The PDK used here is ASAP7 with modified .lib files: the timing, capacitance and power values were changed, while the .lef, .gds and wire RC files are unchanged. All results below are for the modified .lib, and differ from what the original PDK gives.

File: src/rtl/muldiv_unit.sv
// Iterative RV32M multiply/divide unit: shift-add multiply and restoring divide on
// operand magnitudes, with a fixed WIDTH+2 cycle latency from launch to Done.
module muldiv_unit #(
  parameter int WIDTH = 32
) (
  input  logic             clk,
  input  logic             rst_n,
  input  logic             Start,
  input  logic             Flush,
  input  logic [2:0]       MulDivOp,
  input  logic [WIDTH-1:0] SrcA,
  input  logic [WIDTH-1:0] SrcB,
  output logic [WIDTH-1:0] MulDivResult,
  output logic             Busy,
  output logic             Done,
  output logic [1:0]       dbg_state
);

  localparam int CW = (WIDTH > 1) ? $clog2(WIDTH) : 1;

  typedef enum logic [1:0] {
    IDLE = 2'd0,
    CALC = 2'd1,
    FIX  = 2'd2,
    DONE = 2'd3
  } state_t;

  localparam logic [2:0] OP_MUL    = 3'b000;
  localparam logic [2:0] OP_MULH   = 3'b001;
  localparam logic [2:0] OP_MULHSU = 3'b010;
  localparam logic [2:0] OP_DIV    = 3'b100;
  localparam logic [2:0] OP_REM    = 3'b110;

  state_t           state;
  logic [CW-1:0]    counter;
  logic [2:0]       op_q;
  logic [WIDTH-1:0] a_mag;
  logic [WIDTH-1:0] b_mag;
  logic [WIDTH-1:0] hi;
  logic [WIDTH-1:0] lo;
  logic             neg_q;
  logic             neg_r;
  logic             div0;
  logic             ovf;

  // Launch-time operand conditioning
  logic             a_signed, b_signed, a_neg, b_neg;
  logic [WIDTH-1:0] a_abs, b_abs;

  always_comb begin
    a_signed = (MulDivOp == OP_MULH) || (MulDivOp == OP_MULHSU) ||
               (MulDivOp == OP_DIV)  || (MulDivOp == OP_REM);
    b_signed = (MulDivOp == OP_MULH) || (MulDivOp == OP_DIV) || (MulDivOp == OP_REM);
    a_neg    = a_signed & SrcA[WIDTH-1];
    b_neg    = b_signed & SrcB[WIDTH-1];
    a_abs    = a_neg ? (~SrcA + 1'b1) : SrcA;
    b_abs    = b_neg ? (~SrcB + 1'b1) : SrcB;
  end

  // One iteration: hi/lo hold the running product, or remainder/quotient when dividing
  logic [WIDTH:0] mul_sum;
  logic [WIDTH:0] div_trial;
  logic           div_ok;

  always_comb begin
    mul_sum   = {1'b0, hi} + (lo[0] ? {1'b0, b_mag} : '0);
    div_trial = {hi, lo[WIDTH-1]} - {1'b0, b_mag};
    div_ok    = ~div_trial[WIDTH];
  end

  // Sign correction and result selection, consumed in FIX
  logic [2*WIDTH-1:0] prod, prod_s;
  logic [WIDTH-1:0]   quot_s, rem_s, dvd_s, fix_result;

  always_comb begin
    prod   = {hi, lo};
    prod_s = neg_q ? (~prod + 1'b1) : prod;
    quot_s = neg_q ? (~lo + 1'b1) : lo;
    rem_s  = neg_r ? (~hi + 1'b1) : hi;
    dvd_s  = neg_r ? (~a_mag + 1'b1) : a_mag;
    fix_result = '0;
    case (op_q)
      OP_MUL:                fix_result = prod_s[WIDTH-1:0];
      3'b001, 3'b010, 3'b011: fix_result = prod_s[2*WIDTH-1:WIDTH];
      3'b100, 3'b101: begin
        if (div0)     fix_result = '1;
        else if (ovf) fix_result = {1'b1, {(WIDTH-1){1'b0}}};
        else          fix_result = quot_s;
      end
      default: begin
        if (div0)     fix_result = dvd_s;
        else if (ovf) fix_result = '0;
        else          fix_result = rem_s;
      end
    endcase
  end

  always_ff @(posedge clk or negedge rst_n) begin
    if (!rst_n) begin
      state        <= IDLE;
      counter      <= '0;
      op_q         <= '0;
      a_mag        <= '0;
      b_mag        <= '0;
      hi           <= '0;
      lo           <= '0;
      neg_q        <= 1'b0;
      neg_r        <= 1'b0;
      div0         <= 1'b0;
      ovf          <= 1'b0;
      MulDivResult <= '0;
    end else if (Flush && (state != IDLE)) begin
      state <= IDLE;
    end else begin
      case (state)
        IDLE: begin
          if (Start && !Flush) begin
            state   <= CALC;
            counter <= '0;
            op_q    <= MulDivOp;
            a_mag   <= a_abs;
            b_mag   <= b_abs;
            hi      <= '0;
            lo      <= a_abs;
            neg_q   <= a_neg ^ b_neg;
            neg_r   <= a_neg;
            div0    <= (SrcB == '0);
            ovf     <= ((MulDivOp == OP_DIV) || (MulDivOp == OP_REM)) &&
                       (SrcA == {1'b1, {(WIDTH-1){1'b0}}}) && (&SrcB);
          end
        end
        CALC: begin
          if (op_q[2]) begin
            if (div_ok) begin
              hi <= div_trial[WIDTH-1:0];
              lo <= {lo[WIDTH-2:0], 1'b1};
            end else begin
              hi <= {hi[WIDTH-2:0], lo[WIDTH-1]};
              lo <= {lo[WIDTH-2:0], 1'b0};
            end
          end else begin
            {hi, lo} <= {mul_sum, lo[WIDTH-1:1]};
          end
          counter <= counter + 1'b1;
          if (counter == CW'(WIDTH - 1)) state <= FIX;
        end
        FIX: begin
          MulDivResult <= fix_result;
          state        <= DONE;
        end
        default: state <= IDLE;
      endcase
    end
  end

  assign Busy      = (state != IDLE);
  assign Done      = (state == DONE);
  assign dbg_state = state;

endmodule

File: config.mk
export PLATFORM = asap7
export DESIGN_NAME = muldiv_unit
export DESIGN_NICKNAME = d
export VERILOG_FILES = /design/src/rtl/muldiv_unit.sv
export SDC_FILE = /design/constraint.sdc
export NUM_CORES = 1
export LEC_CHECK = 0
export BUFFER_PORTS_ARGS = -buffer_cell BUFx2_ASAP7_75t_R
export CAP_MARGIN = 10
export CORE_AREA = 1 1 24.1 24.3
export CORNER = WC
export DETAILED_ROUTE_END_ITERATION = 7
export DIE_AREA = 0 0 25.1 25.3
export PLACE_DENSITY = 0.74
export SLEW_MARGIN = 25
export SYNTH_ARGS = -nofsm -noshare
export SYNTH_HDL_FRONTEND = slang
export SYNTH_SLANG_ARGS = --single-unit
export WC_NLDM_LIB_FILES = /design/modified/asap7sc7p5t_AO_RVT_SS_nldm_211120.lib /design/modified/asap7sc7p5t_INVBUF_RVT_SS_nldm_220122.lib /design/modified/asap7sc7p5t_OA_RVT_SS_nldm_211120.lib /design/modified/asap7sc7p5t_SIMPLE_RVT_SS_nldm_211120.lib /design/modified/asap7sc7p5t_SEQ_RVT_SS_nldm_220123.lib
File: constraint.sdc
# times in ps, capacitances in fF
create_clock -name clk -period 910 [get_ports clk]
set_input_delay 182 -clock clk [delete_from_list [all_inputs] [get_ports clk]]
set_output_delay 182 -clock clk [all_outputs]
set_load 1 [all_outputs]
File: asap7_excerpts/config.mk
# Some lines of asap7/config.mk
# The design's config.mk overrides what is set with ?=.
export DONT_USE_CELLS          = *x1p*_ASAP7* *xp*_ASAP7*
export DONT_USE_CELLS          += SDF* ICG*
export MIN_ROUTING_LAYER       ?= M2
export MIN_CLK_ROUTING_LAYER   ?= M4
export MAX_ROUTING_LAYER       ?= M7
File: asap7_excerpts/tech.lef
# Some lines of asap7/lef/asap7_tech_1x_201209.lef
LAYER M2
  TYPE ROUTING ;
  DIRECTION HORIZONTAL ;
  WIDTH 0.018 ;
  PITCH 0.045 0.036 ;
END M2
LAYER M3
  TYPE ROUTING ;
  DIRECTION VERTICAL ;
  PITCH 0.036 ;
  WIDTH 0.018 ;
END M3
LAYER M4
  TYPE ROUTING ;
  DIRECTION HORIZONTAL ;
  PITCH 0.048 ;
  WIDTH 0.024 ;
END M4
LAYER M5
  TYPE ROUTING ;
  DIRECTION VERTICAL ;
  PITCH 0.048 ;
  WIDTH 0.024 ;
END M5
LAYER M6
  TYPE ROUTING ;
  DIRECTION HORIZONTAL ;
  PITCH 0.064 ;
  WIDTH 0.032 ;
END M6
LAYER M7
  TYPE ROUTING ;
  DIRECTION VERTICAL ;
  PITCH 0.064 ;
  WIDTH 0.032 ;
  TYPE ROUTING ;
  DIRECTION VERTICAL ;
END M7
# Some lines of asap7/lef/asap7sc7p5t_28_R_1x_220121a.lef
SITE asap7sc7p5t
  CLASS CORE ;
  SIZE 0.054 BY 0.270 ;
END asap7sc7p5t
File: asap7_excerpts/setRC.tcl
# Some lines of asap7/setRC.tcl
# Resistance in kohm and capacitance in fF, per um of wire. Final timing uses extracted values instead.
set_layer_rc -layer M2 -resistance 4.62311E-02 -capacitance 1.84542E-01
set_layer_rc -layer M3 -resistance 3.63251E-02 -capacitance 1.53955E-01
set_layer_rc -layer M4 -resistance 2.03083E-02 -capacitance 1.89434E-01
set_layer_rc -layer M5 -resistance 1.93005E-02 -capacitance 1.71593E-01
set_layer_rc -layer M6 -resistance 1.18619E-02 -capacitance 1.76146E-01
set_layer_rc -layer M7 -resistance 1.25311E-02 -capacitance 1.47030E-01
set_wire_rc -signal -resistance 3.23151E-02 -capacitance 1.73323E-01
set_wire_rc -clock -resistance 5.13971E-02 -capacitance 1.44549E-01
File: asap7_excerpts/modified/cells.lib
/* modified .lib: these are not the original PDK's values */
/* An excerpt, not the whole library; the values are the modified ones that the flow read. It holds,
   for a selection of cell families, the type with the most instances after synthesis of run 1. It
   also covers part of the worst setup path after layout of run 1. Some of that path's arcs have
   their delay table, with only the index points near the path's slews and loads. Where several
   tables fit an arc's edges, the slowest sets its delay; tables that set no delay on this path are
   left out. The other tables are samples, cut to their first index points. All files have the units
   and conditions of the first. Everything else is left out. */
/* /design/modified/asap7sc7p5t_AO_RVT_SS_nldm_211120.lib (modified) */
library (asap7sc7p5t_AO_RVT_SS_nldm_211120) {
  delay_model : table_lookup;
  capacitive_load_unit (1,ff);
  leakage_power_unit : "1pW";
  time_unit : "1ps";
  voltage_unit : "1V";
  nom_voltage : 0.63;
  lu_table_template (delay_template_7x7_x1) {
    variable_1 : input_net_transition;
    variable_2 : total_output_net_capacitance;
  }
  power_lut_template (power_template_7x7_x1) {
    variable_1 : input_transition_time;
    variable_2 : total_output_net_capacitance;
  }
  cell (AO21x1_ASAP7_75t_R) {
    area : 0.08748;
    leakage_power () {
      value : 1866.82;
    }
    pin (Y) {
      direction : output;
      function : "(A1 * A2) + (B)";
      internal_power () {
        related_pin : "B";
        when : "(!A1 * !A2)";
        rise_power (power_template_7x7_x1) {
          index_1 ("5, 10");
          index_2 ("0.72, 1.44, 2.88");
          values ( \
            "0.139539, 0.144116, 0.147615", \
            "0.135497, 0.140252, 0.14408" \
          );
        }
      }
    }
    pin (A1) {
      direction : input;
      capacitance : 0.637987;
    }
    pin (A2) {
      direction : input;
      capacitance : 0.655032;
    }
    pin (B) {
      direction : input;
      capacitance : 0.656135;
    }
  }
  cell (AO221x1_ASAP7_75t_R) {
    area : 0.1458;
    pin (Y) {
      direction : output;
      function : "(A1 * A2) + (B1 * B2) + (C)";
      timing () {
        related_pin : "B1";
        timing_sense : positive_unate;
        timing_type : combinational;
        when : "(A1 * !A2 * B2 * !C)";
        cell_fall (delay_template_7x7_x1) {
          index_1 ("10, 20");
          index_2 ("1.44, 2.88, 5.76");
          values ( \
            "34.0662, 40.4694, 51.4729", \
            "35.6757, 42.0811, 53.0861" \
          );
        }
      }
    }
    pin (A1) {
      direction : input;
      capacitance : 0.542072;
    }
    pin (A2) {
      direction : input;
      capacitance : 0.501788;
    }
    pin (B1) {
      direction : input;
      capacitance : 0.599733;
    }
    pin (B2) {
      direction : input;
      capacitance : 0.559316;
    }
    pin (C) {
      direction : input;
      capacitance : 0.55539;
    }
  }
}
/* /design/modified/asap7sc7p5t_INVBUF_RVT_SS_nldm_220122.lib (modified) */
library (asap7sc7p5t_INVBUF_RVT_SS_nldm_211120) {
  lu_table_template (delay_template_7x7_x1) {
    variable_1 : input_net_transition;
    variable_2 : total_output_net_capacitance;
  }
  cell (BUFx2_ASAP7_75t_R) {
    area : 0.0729;
    leakage_power () {
      value : 2055.63;
    }
    pin (Y) {
      direction : output;
      function : "A";
      timing () {
        related_pin : "A";
        timing_sense : positive_unate;
        timing_type : combinational;
        cell_rise (delay_template_7x7_x1) {
          index_1 ("160, 320");
          index_2 ("2.88, 5.76");
          values ( \
            "42.6924, 49.0155", \
            "55.2765, 61.978" \
          );
        }
      }
    }
    pin (A) {
      direction : input;
      capacitance : 0.511565;
    }
  }
  cell (INVx1_ASAP7_75t_R) {
    area : 0.04374;
    leakage_power () {
      value : 579.87;
    }
    pin (Y) {
      direction : output;
      function : "!A";
      timing () {
        related_pin : "A";
        timing_sense : negative_unate;
        timing_type : combinational;
        cell_rise (delay_template_7x7_x1) {
          index_1 ("5, 10, 20");
          index_2 ("0.72, 1.44");
          values ( \
            "6.45842, 9.50515", \
            "7.60858, 10.6763", \
            "9.8865, 13.0187" \
          );
        }
      }
    }
    pin (A) {
      direction : input;
      capacitance : 0.671369;
    }
  }
}
/* /design/modified/asap7sc7p5t_OA_RVT_SS_nldm_211120.lib (modified) */
library (asap7sc7p5t_OA_RVT_SS_nldm_211120) {
  lu_table_template (delay_template_7x7_x1) {
    variable_1 : input_net_transition;
    variable_2 : total_output_net_capacitance;
  }
  cell (OA21x2_ASAP7_75t_R) {
    area : 0.10206;
    leakage_power () {
      value : 2470.72;
    }
    pin (Y) {
      direction : output;
      function : "(A1 * B) + (A2 * B)";
      timing () {
        related_pin : "B";
        timing_sense : positive_unate;
        timing_type : combinational;
        when : "(A1 * !A2)";
        cell_rise (delay_template_7x7_x1) {
          index_1 ("20, 40");
          index_2 ("1.44, 2.88, 5.76");
          values ( \
            "26.7809, 31.1842, 38.8859", \
            "30.5425, 34.9432, 42.6436" \
          );
        }
      }
    }
    pin (A1) {
      direction : input;
      capacitance : 0.420664;
    }
    pin (A2) {
      direction : input;
      capacitance : 0.445198;
    }
    pin (B) {
      direction : input;
      capacitance : 0.435919;
    }
  }
}
/* /design/modified/asap7sc7p5t_SIMPLE_RVT_SS_nldm_211120.lib (modified) */
library (asap7sc7p5t_SIMPLE_RVT_SS_nldm_211120) {
  lu_table_template (delay_template_7x7_x1) {
    variable_1 : input_net_transition;
    variable_2 : total_output_net_capacitance;
  }
  power_lut_template (power_template_7x7_x1) {
    variable_1 : input_transition_time;
    variable_2 : total_output_net_capacitance;
  }
  cell (AND2x2_ASAP7_75t_R) {
    area : 0.08748;
    leakage_power () {
      value : 3094.09;
    }
    pin (Y) {
      direction : output;
      function : "(A * B)";
      timing () {
        related_pin : "A";
        timing_sense : positive_unate;
        timing_type : combinational;
        cell_fall (delay_template_7x7_x1) {
          index_1 ("5, 10, 20");
          index_2 ("1.44, 2.88, 5.76, 11.52");
          values ( \
            "20.2318, 23.451, 28.9052, 38.8089", \
            "21.3253, 24.5487, 30.0009, 39.9107", \
            "23.7344, 26.9655, 32.4184, 42.3312" \
          );
        }
      }
    }
    pin (A) {
      direction : input;
      capacitance : 0.54147;
    }
    pin (B) {
      direction : input;
      capacitance : 0.593369;
    }
  }
  cell (MAJx2_ASAP7_75t_R) {
    area : 0.13122;
    leakage_power () {
      value : 3713.1;
    }
    pin (Y) {
      direction : output;
      function : "(A * B) + (A * C) + (B * C)";
      timing () {
        related_pin : "A";
        timing_sense : positive_unate;
        timing_type : combinational;
        cell_rise (delay_template_7x7_x1) {
          index_1 ("5, 10, 20");
          index_2 ("1.44, 2.88");
          values ( \
            "19.3431, 22.9357", \
            "20.2736, 23.8562", \
            "22.2238, 25.7985" \
          );
        }
      }
    }
    pin (A) {
      direction : input;
      capacitance : 0.550321;
    }
    pin (B) {
      direction : input;
      capacitance : 1.03577;
    }
    pin (C) {
      direction : input;
      capacitance : 0.873795;
    }
  }
  cell (NAND2x1_ASAP7_75t_R) {
    area : 0.08748;
    leakage_power () {
      value : 754.726;
    }
    pin (Y) {
      direction : output;
      function : "(!A) + (!B)";
      timing () {
        related_pin : "B";
        timing_sense : negative_unate;
        timing_type : combinational;
        cell_rise (delay_template_7x7_x1) {
          index_1 ("80, 160");
          index_2 ("5.76, 11.52, 23.04, 46.08");
          values ( \
            "53.1325, 79.9635, 133.401, 241.267", \
            "72.4044, 102.463, 155.713, 263.019" \
          );
        }
      }
    }
    pin (A) {
      direction : input;
      capacitance : 1.00814;
    }
    pin (B) {
      direction : input;
      capacitance : 1.00764;
    }
  }
  cell (NOR2x1_ASAP7_75t_R) {
    area : 0.08748;
    leakage_power () {
      value : 1623.04;
    }
    pin (Y) {
      direction : output;
      function : "(!A * !B)";
      timing () {
        related_pin : "A";
        timing_sense : negative_unate;
        timing_type : combinational;
        cell_rise (delay_template_7x7_x1) {
          index_1 ("5, 10, 20");
          index_2 ("0.72, 1.44, 2.88");
          values ( \
            "11.5741, 15.4337, 23.0686", \
            "12.9287, 16.817, 24.4833", \
            "15.2738, 19.1911, 26.904" \
          );
        }
      }
    }
    pin (A) {
      direction : input;
      capacitance : 0.959009;
    }
    pin (B) {
      direction : input;
      capacitance : 0.974767;
    }
  }
  cell (OR3x1_ASAP7_75t_R) {
    area : 0.08748;
    leakage_power () {
      value : 1670.42;
    }
    pin (Y) {
      direction : output;
      function : "(A) + (B) + (C)";
      timing () {
        related_pin : "A";
        timing_sense : positive_unate;
        timing_type : combinational;
        cell_rise (delay_template_7x7_x1) {
          index_1 ("5, 10");
          index_2 ("0.72, 1.44, 2.88");
          values ( \
            "11.1655, 13.9941, 19.4143", \
            "12.1777, 15.0202, 20.4659" \
          );
        }
      }
    }
    pin (A) {
      direction : input;
      capacitance : 0.483278;
    }
    pin (B) {
      direction : input;
      capacitance : 0.449595;
    }
    pin (C) {
      direction : input;
      capacitance : 0.450053;
    }
  }
  cell (TIEHIx1_ASAP7_75t_R) {
    area : 0.04374;
    leakage_power () {
      value : 1.26394;
    }
    pin (H) {
      direction : output;
      function : "1";
    }
  }
  cell (XNOR2x2_ASAP7_75t_R) {
    area : 0.16038;
    leakage_power () {
      value : 2131.97;
    }
    pin (Y) {
      direction : output;
      function : "(A * B) + (!A * !B)";
      timing () {
        related_pin : "B";
        timing_sense : negative_unate;
        timing_type : combinational;
        when : "!A";
        cell_fall (delay_template_7x7_x1) {
          index_1 ("10, 20");
          index_2 ("1.44, 2.88");
          values ( \
            "58.225, 64.3953", \
            "61.5467, 67.7045" \
          );
        }
      }
      internal_power () {
        related_pin : "B";
        when : "!A";
        rise_power (power_template_7x7_x1) {
          index_1 ("5, 10");
          index_2 ("1.44, 2.88, 5.76");
          values ( \
            "0.614858, 0.62363, 0.632122", \
            "0.609232, 0.617819, 0.626344" \
          );
        }
      }
    }
    pin (A) {
      direction : input;
      capacitance : 1.03752;
    }
    pin (B) {
      direction : input;
      capacitance : 0.98761;
    }
  }
}
/* /design/modified/asap7sc7p5t_SEQ_RVT_SS_nldm_220123.lib (modified) */
library (asap7sc7p5t_SEQ_RVT_SS_nldm_220123) {
  lu_table_template (delay_template_7x7) {
    variable_1 : input_net_transition;
    variable_2 : total_output_net_capacitance;
  }
  power_lut_template (passive_power_template_7x1) {
    variable_1 : input_transition_time;
  }
  cell (DFFASRHQNx1_ASAP7_75t_R) {
    area : 0.37908;
    leakage_power () {
      value : 3243.56;
    }
    pin (QN) {
      direction : output;
      function : "IQN";
      timing () {
        related_pin : "CLK";
        timing_sense : non_unate;
        timing_type : rising_edge;
        cell_rise (delay_template_7x7) {
          index_1 ("5, 10, 20");
          index_2 ("5.76, 11.52, 23.04, 46.08");
          values ( \
            "76.377, 101.204, 148.723, 243.35", \
            "77.5622, 102.392, 149.911, 244.532", \
            "79.9482, 104.775, 152.295, 246.921" \
          );
        }
      }
    }
    pin (CLK) {
      direction : input;
      capacitance : 0.386244;
      internal_power () {
        when : "(!D * !RESETN * !SETN * !QN)";
        rise_power (passive_power_template_7x1) {
          index_1 ("5, 10");
          values ( \
            "0.362978, 0.36029" \
          );
        }
      }
    }
    pin (D) {
      direction : input;
      capacitance : 0.469752;
    }
    pin (RESETN) {
      direction : input;
      capacitance : 0.626582;
    }
    pin (SETN) {
      direction : input;
      capacitance : 0.913505;
    }
    ff (IQN,IQNN) {
      clear : "!SETN";
      clocked_on : "CLK";
      next_state : "!D";
      preset : "!RESETN";
    }
  }
}
Results with the modified .lib:
Cells and area after synthesis of run 1, for the excerpt's cell types
instances and area
  cell              number  area of all instances (um^2)
  XNOR2x2           262     42.020
  BUFx2             249     18.152
  AO21x1            228     19.945
  DFFASRHQNx1       174     65.960
  INVx1             157     6.867
  OA21x2            155     15.819
  AND2x2            146     12.772
  NAND2x1           104     9.098
  OR3x1             96      8.398
  NOR2x1            80      6.998
  AO221x1           67      9.769
  MAJx2             47      6.167
  TIEHIx1           1       0.044
  other types (26)  583     68.759
  all cells         2,349   290.769

Slew, load and delay along the final worst setup path of run 1
Extracted parasitics: loads include the wires, and delays are computed at the effective capacitance, not at the whole load.

start of the path
  path kind = reg2reg
  launch clock arrival = 72.6 ps

arc by arc
  cell         timing arc  transitions   input wire delay (ps)  input slew (ps)  load (fF)  arc delay (ps)  output arrival (ps)
  DFFASRHQNx1  CLK -> QN   rise -> rise  0.0                    13.2             14.25      113.9           186.5
  XNOR2x2      A -> Y      rise -> fall  0.6                    144.2            2.48       93.8            280.9
  AND2x2       B -> Y      fall -> fall  0.2                    29.0             2.82       28.1            309.1
  AND2x2       A -> Y      fall -> fall  0.2                    15.2             3.87       27.5            336.8
  AO221x1      B1 -> Y     fall -> fall  0.1                    19.1             3.43       43.9            380.8
  AOI221x1     B1 -> Y     fall -> rise  0.2                    33.4             2.46       30.2            411.2
  NAND3x1      B -> Y      rise -> fall  0.6                    47.4             12.39      52.9            464.7
  NAND2x1      B -> Y      fall -> rise  1.9                    96.4             18.81      114.3           580.8
  BUFx2        A -> Y      rise -> rise  0.4                    218.8            3.55       48.7            630.0
  OA21x2       B -> Y      rise -> rise  0.1                    23.9             1.05       26.3            656.4
  XNOR2x2      B -> Y      rise -> fall  0.1                    12.4             0.74       56.0            712.5
  AO21x1       A2 -> Y     fall -> fall  0.1                    18.6             0.54       22.1            734.7

at the end point
  data arrival time = 734.7 ps
  required time = 973.2 ps
  path slack = 238.4 ps

Results with the modified .lib:
==> results of run 1 <==
==> flip-flops by register name, summed over array words and instances, names as in the netlist <==
name,flops
neg_q,1
div0,1
dbg_state,2
neg_r,1
ovf,1
lo,32
op_q,3
b_mag,32
counter,5
MulDivResult,32
hi,32
a_mag,32
==> worst max-delay path: cells and delay by family (launching register included) <==
family | cells | cell delay (ps)
flip-flops | 1 | 114
AO/OA/AOI/OAI | 4 | 122
XOR/XNOR | 2 | 150
buffers and inverters | 1 | 49
AND/OR/NAND/NOR | 4 | 223
==> power by group through the flow <==
| stage | Clock, mW | Combinational, mW | Sequential [mW] |
|---|---|---|---|
| 4_1_cts | 0.330 | 1.29 | 0.500 |
| 3_3_place_gp | 0 | 1.28 | 0.501 |
| 2_1_floorplan | 0 | 1.29 | 0.411 |
| 6_report | 0.330 | 1.31 | 0.503 |
| 5_1_grt | 0.336 | 1.34 | 0.507 |
| 3_5_place_dp | 0 | 1.29 | 0.503 |
==> layout make-up <==
cell class              instances  area [sq um]  share of cell area (%)
multi-input cells            1767         199.7                   65.55
clock inverters                10         1.473                  0.4835
well taps                     172         5.016                   1.647
repair buffers                128         10.75                   3.528
tie cells                     174         7.611                   2.499
clock buffers                  22         7.232                   2.374
flip-flops and latches        174         65.96                   21.66
inverters                     157         6.882                   2.259
==> cells in the mapped netlist (10+ instances only) <==
master       instances  share of area (%)
XNOR2x2            262                 14
BUFx2              249                6.2
AO21x1             228                6.9
DFFASRHQNx1        174                 23
INVx1              157                2.4
OA21x2             155                5.4
AND2x2             146                4.4
AND3x1             107                3.2
NAND2x1            104                3.1
OR3x1               96                2.9
NOR2x1              80                2.4
OA211x2             71                2.8
AO221x1             67                3.4
OR2x2               57                1.7
AOI21x1             52                2.1
XOR2x2              49                2.7
AND4x1              47                1.6
MAJx2               47                2.1
OAI21x1             33                1.3
OR4x1               28               0.98
AO32x1              21               0.84
AOI211x1            19                1.1
AND5x1              18               0.72
OR5x1               13               0.52
AO222x2             11               0.66
OA31x2              11               0.83
OAI22x1             10               0.50
==> metrics by stage <==
| step | setup slack, ps | hold WS, ps | power [mW] | instances |
|---|---|---|---|---|
| 2_1_floorplan | 242.0 | 52.45 | 1.703 | 2522 |
| 3_3_place_gp | 232.3 | 55.22 | 1.778 | 2567 |
| 3_5_place_dp | 223.6 | 55.25 | 1.790 | 2569 |
| 4_1_cts | 245.3 | 55.41 | 2.120 | 2601 |
| 5_1_grt | 226.9 | 56.95 | 2.179 | 2604 |
| 6_report | 238.4 | 55.88 | 2.139 | 2604 |
==> path summary, 6_finish.rpt <==
path,start,to,slack (ps),cells past startpoint
setup / recovery,hi[19],hi[7],238,11
hold / removal,hi[31],hi[31],56,1
setup reg to reg,hi[19],hi[7],238,11
hold reg to reg,hi[31],hi[31],56,1
max in group asynchronous,rst_n,lo[22],650,3
min in group asynchronous,rst_n,hi[10],125,1
==> metal layers <==
| metal | vias to the layer above | GRT usage (%) | routed length [microns] |
|---|---|---|---|
| M5 | 10 | 3.320 | 231 |
| M6 | 4 | 0 | 11 |
| M4 | 240 | 5.512 | 1232 |
| M3 | 2116 | 28.39 | 3711 |
| M2 | 12910 | 34.54 | 2774 |
| M7 | - | 0.2114 | 13 |
| M1 | 8170 | - | - |
==> logic make-up (layout without fill, tap and decap cells) <==
family	after synthesis	in the layout	share of synthesized area (%)
other cells	1	174	0.01504
fa+ha+maj	49	49	2.261
flops	174	174	22.68
buf+inv	407	317	8.635
xor+xnor	312	312	17.21
compound gates	702	702	27.12
simple gates	704	704	22.07
==> cells in the final DEF, fill, tap and decap left out, drive strengths merged, types with 19 or more instances in the layout <==
cell / synthesis / routed
AND2: 146 / 146
AND3: 107 / 107
AND4: 47 / 47
AO21: 228 / 228
AO221: 67 / 67
AO32: 21 / 21
AOI21: 52 / 52
AOI211: 19 / 19
BUF: 250 / 150
DFFASRHQN: 174 / 174
INV: 157 / 165
MAJ: 47 / 47
NAND2: 104 / 104
NOR2: 80 / 80
OA21: 155 / 155
OA211: 71 / 71
OAI21: 33 / 33
OR2: 57 / 57
OR3: 96 / 96
OR4: 28 / 28
TIEHI: 1 / 174
XNOR2: 263 / 263
XOR2: 49 / 49
==> impl_metrics.csv, run 1 <==
group,metric,value,unit
pwr,power_frac_comb,61.1,%
sta,period_needed,671.6,ps
sta,max_freq,1.489,GHz
pwr,p_per_area,7024,nW/um^2
grt,grt_max_degree,101,
sta,worst_pin_slew,240.7,ps
die,dieHeight,25.30,microns
clock_tree,cts_buffer_depth,2,
final_layout,synthToLayoutAreaGrowth,4.748,%
clock_tree,htreeDepth,4,
pwr,swShare,31.54,%
synth,syn_inst,2349,
pwr,ir_drop,0.002172,V
worst_setup_path,start_kind,"register",
grt,grt_pass1_wl,11630,microns
pwr,seqPwrFrac,23.5,%
sta,fin_setup_tns,0,ps
final_layout,fillerInstances,2760,
hold_path,holdCritPathClass,"register to register",
worst_setup_path,crit_type,"register to register",
synth,yosysUniqueCellTypes,39,
routing,routed_wl,7975,microns
final_layout,layout-drive-gt1-share,40.46,%
final_layout,fin_util,56.89,%
placed_design,post_dp_cell_area,294.7,sq um
clock_tree,clockRootBuffer,"BUFx8",
sta,finalSetupViolCount,0,
sta,slew_viol_final,0,
clock_tree,insertion_delay,78,ps
worst_setup_path,worst_ep_arrival_time,735,ps
grt,grt_pass1_vias,20140,
worst_setup_path,end_kind,"register",
routing,viasPerCell,9.004,
clock_tree,postCtsSetupRepairBufs,0,
placed_design,place.detailed.hpwl,5958,microns
clock_tree,hold_buffers,0,
routing,drc,0,
synth,ys_ff_latch,174,
pwr,p_clk_share,15.4,%
pwr,internal_power,1.461,mW
run,cap_viol_max_count,0,
routing,drt_iter0_drc,684,
synth,yosys_warnings,1,
outcome,run_status,"finished, final reports clean",
final_layout,fin_area,304.6,sq um
routing,wl_per_cell,3.063,microns
routing,vias,23450,
placed_design,place.gp.congestion,0.6739,
die,io_pins,107,
clock_tree,cts.clk_slew.worst_paths,13,ps
placed_design,portBuffers,106,
sta,relSlewSlack,24.77,%
pwr,switchingPower,0.6747,mW
sta,rsz0062_at_grt,"false",
clock_tree,numCtsBuffers,17,
worst_setup_path,crit_chain,"XNOR2x2 -> AND2x2 -> AND2x2 -> AO221x1 -> AOI221x1 -> NAND3x1 -> NAND2x1 -> BUFx2 -> OA21x2 -> XNOR2x2 -> AO21x1",
die,core,535.4,sq um
worst_setup_path,worst_path_max_delay_cell,"NAND2x1",
synth,synth_area_per_cell,0.1238,sq um
clock_tree,ctsResizeCount,0,
pwr,p_leak,3293,nW
clock_tree,cts_tree,"done",
sta,hold_viol_final,0,
clock_tree,cts.sinks,174,
die,chipWidth,25.10,microns
grt,grt_usage,14.69,%
sta,period_share,73.80,%
synth,ys.flop_type,"DFFASRHQNx1",
die,start_util,54.31,%
synth,yosysSeqAreaShare,22.68,%
synth,netlist_area,290.8,sq um
routing,antenna_left,0,
final_layout,diodes,0,
die,rows,86,
sta,clock_skew,12.75,ps
die,dieArea,635.0,sq um
routing,drt_first_pass_iters,4,
synth,async_flop_share,100.0,%
worst_setup_path,cp_max_fo,21,
worst_setup_path,cp_data_required_time,973,ps
final_layout,fin_nets,2492,
worst_setup_path,max_stage_delay,114,ps
grt,grt_overflow,0,
Power figures use the tool's default switching activity.
==> inputs of run 2 (changes only) <==
- PLACE_DENSITY: 0.74 -> 0.77
- clock period: 910 -> 570 ps (I/O delays scaled with it)
Results with the modified .lib:
==> impl_metrics.csv, run 2 (same netlist as run 1, synthesis figures left out) <==
group,metric,value,unit
outcome,run_status,"finished, final reports clean",
clock_tree,cts.clk_slew.worst_paths,14,ps
sta,finalSetupViolCount,0,
routing,routed_wl,8270,microns
final_layout,diodes,0,
final_layout,synthToLayoutAreaGrowth,7.070,%
grt,grt_max_degree,65,
routing,wl_m4,1490,microns
final_layout,multi_input_area,199.7,sq um
placed_design,place.gp.congestion,0.6504,
sta,relSlewSlack,31.40,%
final_layout,most-common-layout-cells,"262 x XNOR2x2, 228 x AO21x1, 227 x BUFx2",
final_layout,fillerInstances,2811,
worst_setup_path,crit_type,"register to register",
final_layout,register_area,65.96,sq um
run,cap_viol_max_count,0,
die,io_pins,107,
routing,wl_per_cell,3.037,microns
sta,max_freq,1.793,GHz
grt,grt_pass1_vias,20620,
worst_setup_path,start_kind,"register",
placed_design,portBuffers,106,
pwr,p_per_area,11080,nW/um^2
die,start_util,54.31,%
clock_tree,ctsResizeCount,0,
worst_setup_path,crit_chain,"BUFx3 -> NOR3x1 -> OR4x1 -> OR5x1 -> AO32x1 -> OAI22x1 -> AOI21x1 -> OA21x2 -> OA211x2 -> OA31x2 -> XOR2x2 -> AO221x1",
routing,routedLengthm2,2709,microns
final_layout,layout-drive-gt1-share,43.24,%
sta,slew_viol_final,0,
worst_setup_path,path_delay_family,"compound AO/OA/AOI/OAI gates",
pwr,power,3.450,mW
worst_setup_path,max_stage_delay,84,ps
final_layout,layout_commonest_cell,"XNOR2x2",
worst_setup_path,cp_max_fo,23,
grt,grt_pass1_wl,12070,microns
placed_design,place.detailed.hpwl,6298,microns
die,rows,86,
worst_setup_path,worst_ep_arrival_time,605,ps
sta,fin_setup_tns,0,ps
final_layout,fin_nets,2611,
clock_tree,clockRootBuffer,"BUFx8",
pwr,p_leak,3424,nW
hold_path,holdCritPathClass,"register to register",
clock_tree,cts.sinks,174,
pwr,ir_drop,0.003633,V
clock_tree,cts_tree,"done",
routing,viasPerCell,8.947,
routing,antenna_left,0,
clock_tree,postCtsSetupRepairBufs,0,
die,dieArea,635.0,sq um
placed_design,dp_slack,9.012,ps
sta,layout_setup_ws,12.37,ps
worst_setup_path,end_kind,"register",
grt,grt_usage,15.27,%
clock_tree,hold_buffers,0,
sta,period_needed,557.6,ps
routing,drt_iter0_drc,752,
clock_tree,htreeDepth,4,
clock_tree,cts_buffer_depth,2,
routing,drt_first_pass_iters,5,
worst_setup_path,cp_data_required_time,617,ps
routing,vias,24360,
clock_tree,insertion_delay,81,ps
die,chipWidth,25.10,microns
routing,drc,0,
worst_setup_path,cp_num_buf_inv,1,
sta,period_share,97.83,%
clock_tree,numCtsBuffers,17,
worst_setup_path,worst_path_max_delay_cell,"DFFASRHQNx1",
routing,m3_length,3893,microns
sta,rsz0062_at_grt,"false",
die,core,535.4,sq um
die,dieHeight,25.30,microns
sta,clock_skew,12.38,ps
sta,hold_viol_final,0,
grt,grt_overflow,0,
sta,worst_pin_slew,219.5,ps
run 2: per-layer routing:
metal | vias up | global-route usage (%) | share of wire (%)
M7 | - | 0 | 0
M1 | 8407 | - | -
M6 | 0 | 0 | 0.048
M4 | 208 | 6.944 | 18
M3 | 2454 | 30.11 | 47
M5 | 4 | 2.618 | 2.1
M2 | 13290 | 34.94 | 33
run 2: power by group:
part           internal (mW)  switching [mW]
logic                   1.42           0.866
registers              0.591           0.106
clock network          0.333           0.126
run 2: worst paths after layout:
kind,startpoint,to,slack [ps],depth (start not counted)
worst max-delay path,lo[0],hi[30],12,12
worst min-delay path,hi[31],hi[31],56,1
worst max register to register,lo[0],hi[30],12,12
worst min register to register,hi[31],hi[31],56,1
max in group asynchronous,rst_n,a_mag[28],377,2
min in group asynchronous,rst_n,b_mag[11],74,1
run 2: cell type report:
class | count | share of cell area (%)
multi-input cells | 1767 | 64.13
flip-flops and latches | 174 | 21.19
repair buffers | 247 | 6.041
tie cells | 174 | 2.445
inverters | 157 | 2.210
clock buffers | 22 | 2.023
well taps | 172 | 1.611
clock inverters | 10 | 0.3512
run 2: worst register-to-register path: stages (launching register included):
cell and delay, ps:
DFFASRHQNx1 84, BUFx3 52, NOR3x1 41, OR4x1 39, OR5x1 42, AO32x1 39
OAI22x1 26, AOI21x1 19, OA21x2 33, OA211x2 45, OA31x2 31, XOR2x2 53
AO221x1 28
run 2: metrics by stage:
step | cell area [sq um] | instances | util (%) | hold slack, ps
2_1_floorplan | 299.4 | 2522 | - | 52.45
3_3_place_gp | 303.9 | 2691 | 56.77 | 54.90
3_5_place_dp | 303.9 | 2691 | 56.77 | 54.86
4_1_cts | 311.3 | 2723 | 58.15 | 55.00
5_1_grt | 311.3 | 2723 | 58.15 | 57.80
6_report | 311.3 | 2723 | 58.15 | 55.65
==> inputs of run 3 (changes only) <==
- CELL_PAD_IN_SITES_DETAIL_PLACEMENT: unset -> 1
- CELL_PAD_IN_SITES_GLOBAL_PLACEMENT: unset -> 1
- CORE_AREA: 1 1 24.1 24.3 -> 1 1 26.3 26.5
- DIE_AREA: 0 0 25.1 25.3 -> 0 0 27.3 27.5
- PLACE_DENSITY: 0.77 -> unset
- PLACE_DENSITY_LB_ADDON: unset -> 0.1
- TNS_END_PERCENT: unset -> 30
Results with the modified .lib:
==> impl_metrics.csv, run 3 (same netlist as run 1, synthesis figures left out) <==
group,metric,value,unit
sta,slew_viol_final,0,
sta,relSlewSlack,26.75,%
clock_tree,clockRootBuffer,"BUFx8",
clock_tree,cts_buffer_depth,2,
placed_design,dp_slack,9.480,ps
final_layout,layout_commonest_cell,"XNOR2x2",
grt,grt_max_degree,70,
clock_tree,postCtsSetupRepairBufs,0,
hold_path,whs_path_depth,1,
pwr,ir_drop,0.003581,V
routing,viasPerCell,8.612,
routing,wl_m4,1208,microns
final_layout,layout-drive-gt1-share,43.42,%
grt,grt_usage,14.58,%
outcome,run_status,"finished, final reports clean",
worst_setup_path,rr_worst_depth,12,
die,chipWidth,27.30,microns
pwr,p_clk_share,14.6,%
clock_tree,insertion_delay,77,ps
pwr,switchingPower,1.128,mW
final_layout,fin_nets,2619,
final_layout,fin_util,49.19,%
die,rows,94,
routing,drt_first_pass_iters,4,
final_layout,synthToLayoutAreaGrowth,8.514,%
clock_tree,ctsResizeCount,0,
final_layout,fin_area,315.5,sq um
clock_tree,htreeDepth,4,
die,start_util,45.33,%
placed_design,portBuffers,106,
placed_design,post_dp_cell_area,306.3,sq um
routing,drt_iter0_drc,786,
final_layout,most-common-layout-cells,"262 x XNOR2x2, 234 x BUFx2, 228 x AO21x1",
sta,finalSetupViolCount,0,
sta,period_needed,544.4,ps
die,dieHeight,27.50,microns
worst_setup_path,start_kind,"register",
sta,clock_skew,9.178,ps
routing,vias,24070,
die,io_pins,107,
worst_setup_path,r2r_end,"hi[30]",
sta,period_share,95.52,%
final_layout,diodes,0,
die,dieArea,750.8,sq um
worst_setup_path,worst_ep_arrival_time,596,ps
worst_setup_path,cp_data_required_time,622,ps
die,core,641.4,sq um
grt,grt_pass1_wl,13260,microns
worst_setup_path,end_kind,"register",
sta,layout_setup_ws,25.56,ps
routing,routedLengthm2,3611,microns
hold_path,hold_end,"hi[31]",
pwr,p_leak,3444,nW
sta,worst_pin_slew,234.4,ps
pwr,internal_power,2.380,mW
sta,rsz0062_at_grt,"false",
placed_design,place.detailed.hpwl,7126,microns
run,cap_viol_max_count,0,
routing,m3_length,4292,microns
sta,max_freq,1.837,GHz
final_layout,fillerInstances,4426,
clock_tree,cts.sinks,174,
pwr,power_frac_comb,65.3,%
worst_setup_path,crit_start,"lo[0]",
routing,wl_per_cell,3.312,microns
clock_tree,cts.clk_slew.worst_paths,15,ps
clock_tree,cts_tree,"done",
clock_tree,numCtsBuffers,17,
worst_setup_path,crit_type,"register to register",
sta,fin_hold_ws,54.77,ps
clock_tree,hold_buffers,0,
grt,grt_pass1_vias,21240,
placed_design,place.gp.congestion,0.6198,
worst_setup_path,cp_max_fo,13,
sta,hold_viol_final,0,
worst_setup_path,reg2reg_from,"lo[0]",
pwr,swShare,32.12,%
grt,grt_overflow,0,
hold_path,holdCritPathClass,"register to register",
routing,routed_wl,9258,microns
hold_path,holdCritStartpoint,"hi[31]",
pwr,p_per_area,11130,nW/um^2
pwr,seqPwrFrac,20.1,%
worst_setup_path,worst-r2r-setup-slack,26,ps
routing,drc,0,
routing,antenna_left,0,
## run 3: cell types whose count changed in the layout (fill, tap and decap cells not counted), moves of 2 or more
cell / previous run / this run
CKINVDCx8: 0 / 2
BUFx24: 1 / 3
BUFx10: 2 / 0
BUFx2: 227 / 234
INVx3: 3 / 0
CKINVDCx6p67: 0 / 2
BUFx6f: 6 / 4
## run 3: layer usage
| metal | up-vias | share of wire [%] | GRT usage, % |
|---|---|---|---|
| M1 | 8422 | - | - |
| M2 | 13790 | 39 | 37.24 |
| M3 | 1743 | 46 | 27.62 |
| M4 | 117 | 13 | 4.527 |
| M5 | 2 | 1.5 | 2.112 |
| M6 | 0 | 0.076 | 0.1084 |
| M7 | - | 0 | 0 |
## run 3: critical path, stage by stage, from the launching register on
cell         delay [ps]
DFFASRHQNx1          85
BUFx3                39
OA21x2               33
OR4x1                34
OR5x1                44
AO32x1               41
OAI22x1              27
AOI21x1              22
OA21x2               35
OA211x2              45
OA31x2               31
XOR2x2               53
AO221x1              29
## run 3: worst max path at each step
| stage | to | slack, ps |
|---|---|---|
| 2_1_floorplan | hi[29] | -12 |
| 3_3_place_gp | lo[29] | 13 |
| 3_5_place_dp | lo[29] | 9 |
| 4_1_cts | hi[30] | 23 |
| 5_1_grt | hi[29] | 12 |
| 6_report | hi[30] | 26 |
## run 3: metrics by stage
step           TNS, ps  total power [mW]  instances
2_1_floorplan   -34.81             2.734       2522
3_3_place_gp         0             2.967       2763
3_5_place_dp         0             2.980       2763
4_1_cts              0             3.498       2795
5_1_grt              0             3.586       2795
6_report             0             3.512       2795
## run 3: power groups by stage
stage	sequential, mW	clock, mW	combinational, mW
floorplan	0.656	0	2.08
global placement	0.707	0	2.26
detailed placement	0.709	0	2.27
CTS	0.703	0.517	2.28
global route	0.710	0.526	2.35
finish	0.706	0.513	2.29
## run 3: area by class of cell
type / count / area [sq um] / share of cell area, %
tap: 236 / 6.882 / 2.181
sequential: 174 / 65.96 / 20.90
multi-input combinational: 1767 / 199.7 / 63.28
inverter: 157 / 6.882 / 2.181
clock inverter: 12 / 2.624 / 0.8318
clock buffer: 20 / 6.619 / 2.098
tie: 174 / 7.611 / 2.412
timing repair buffer: 255 / 19.29 / 6.113
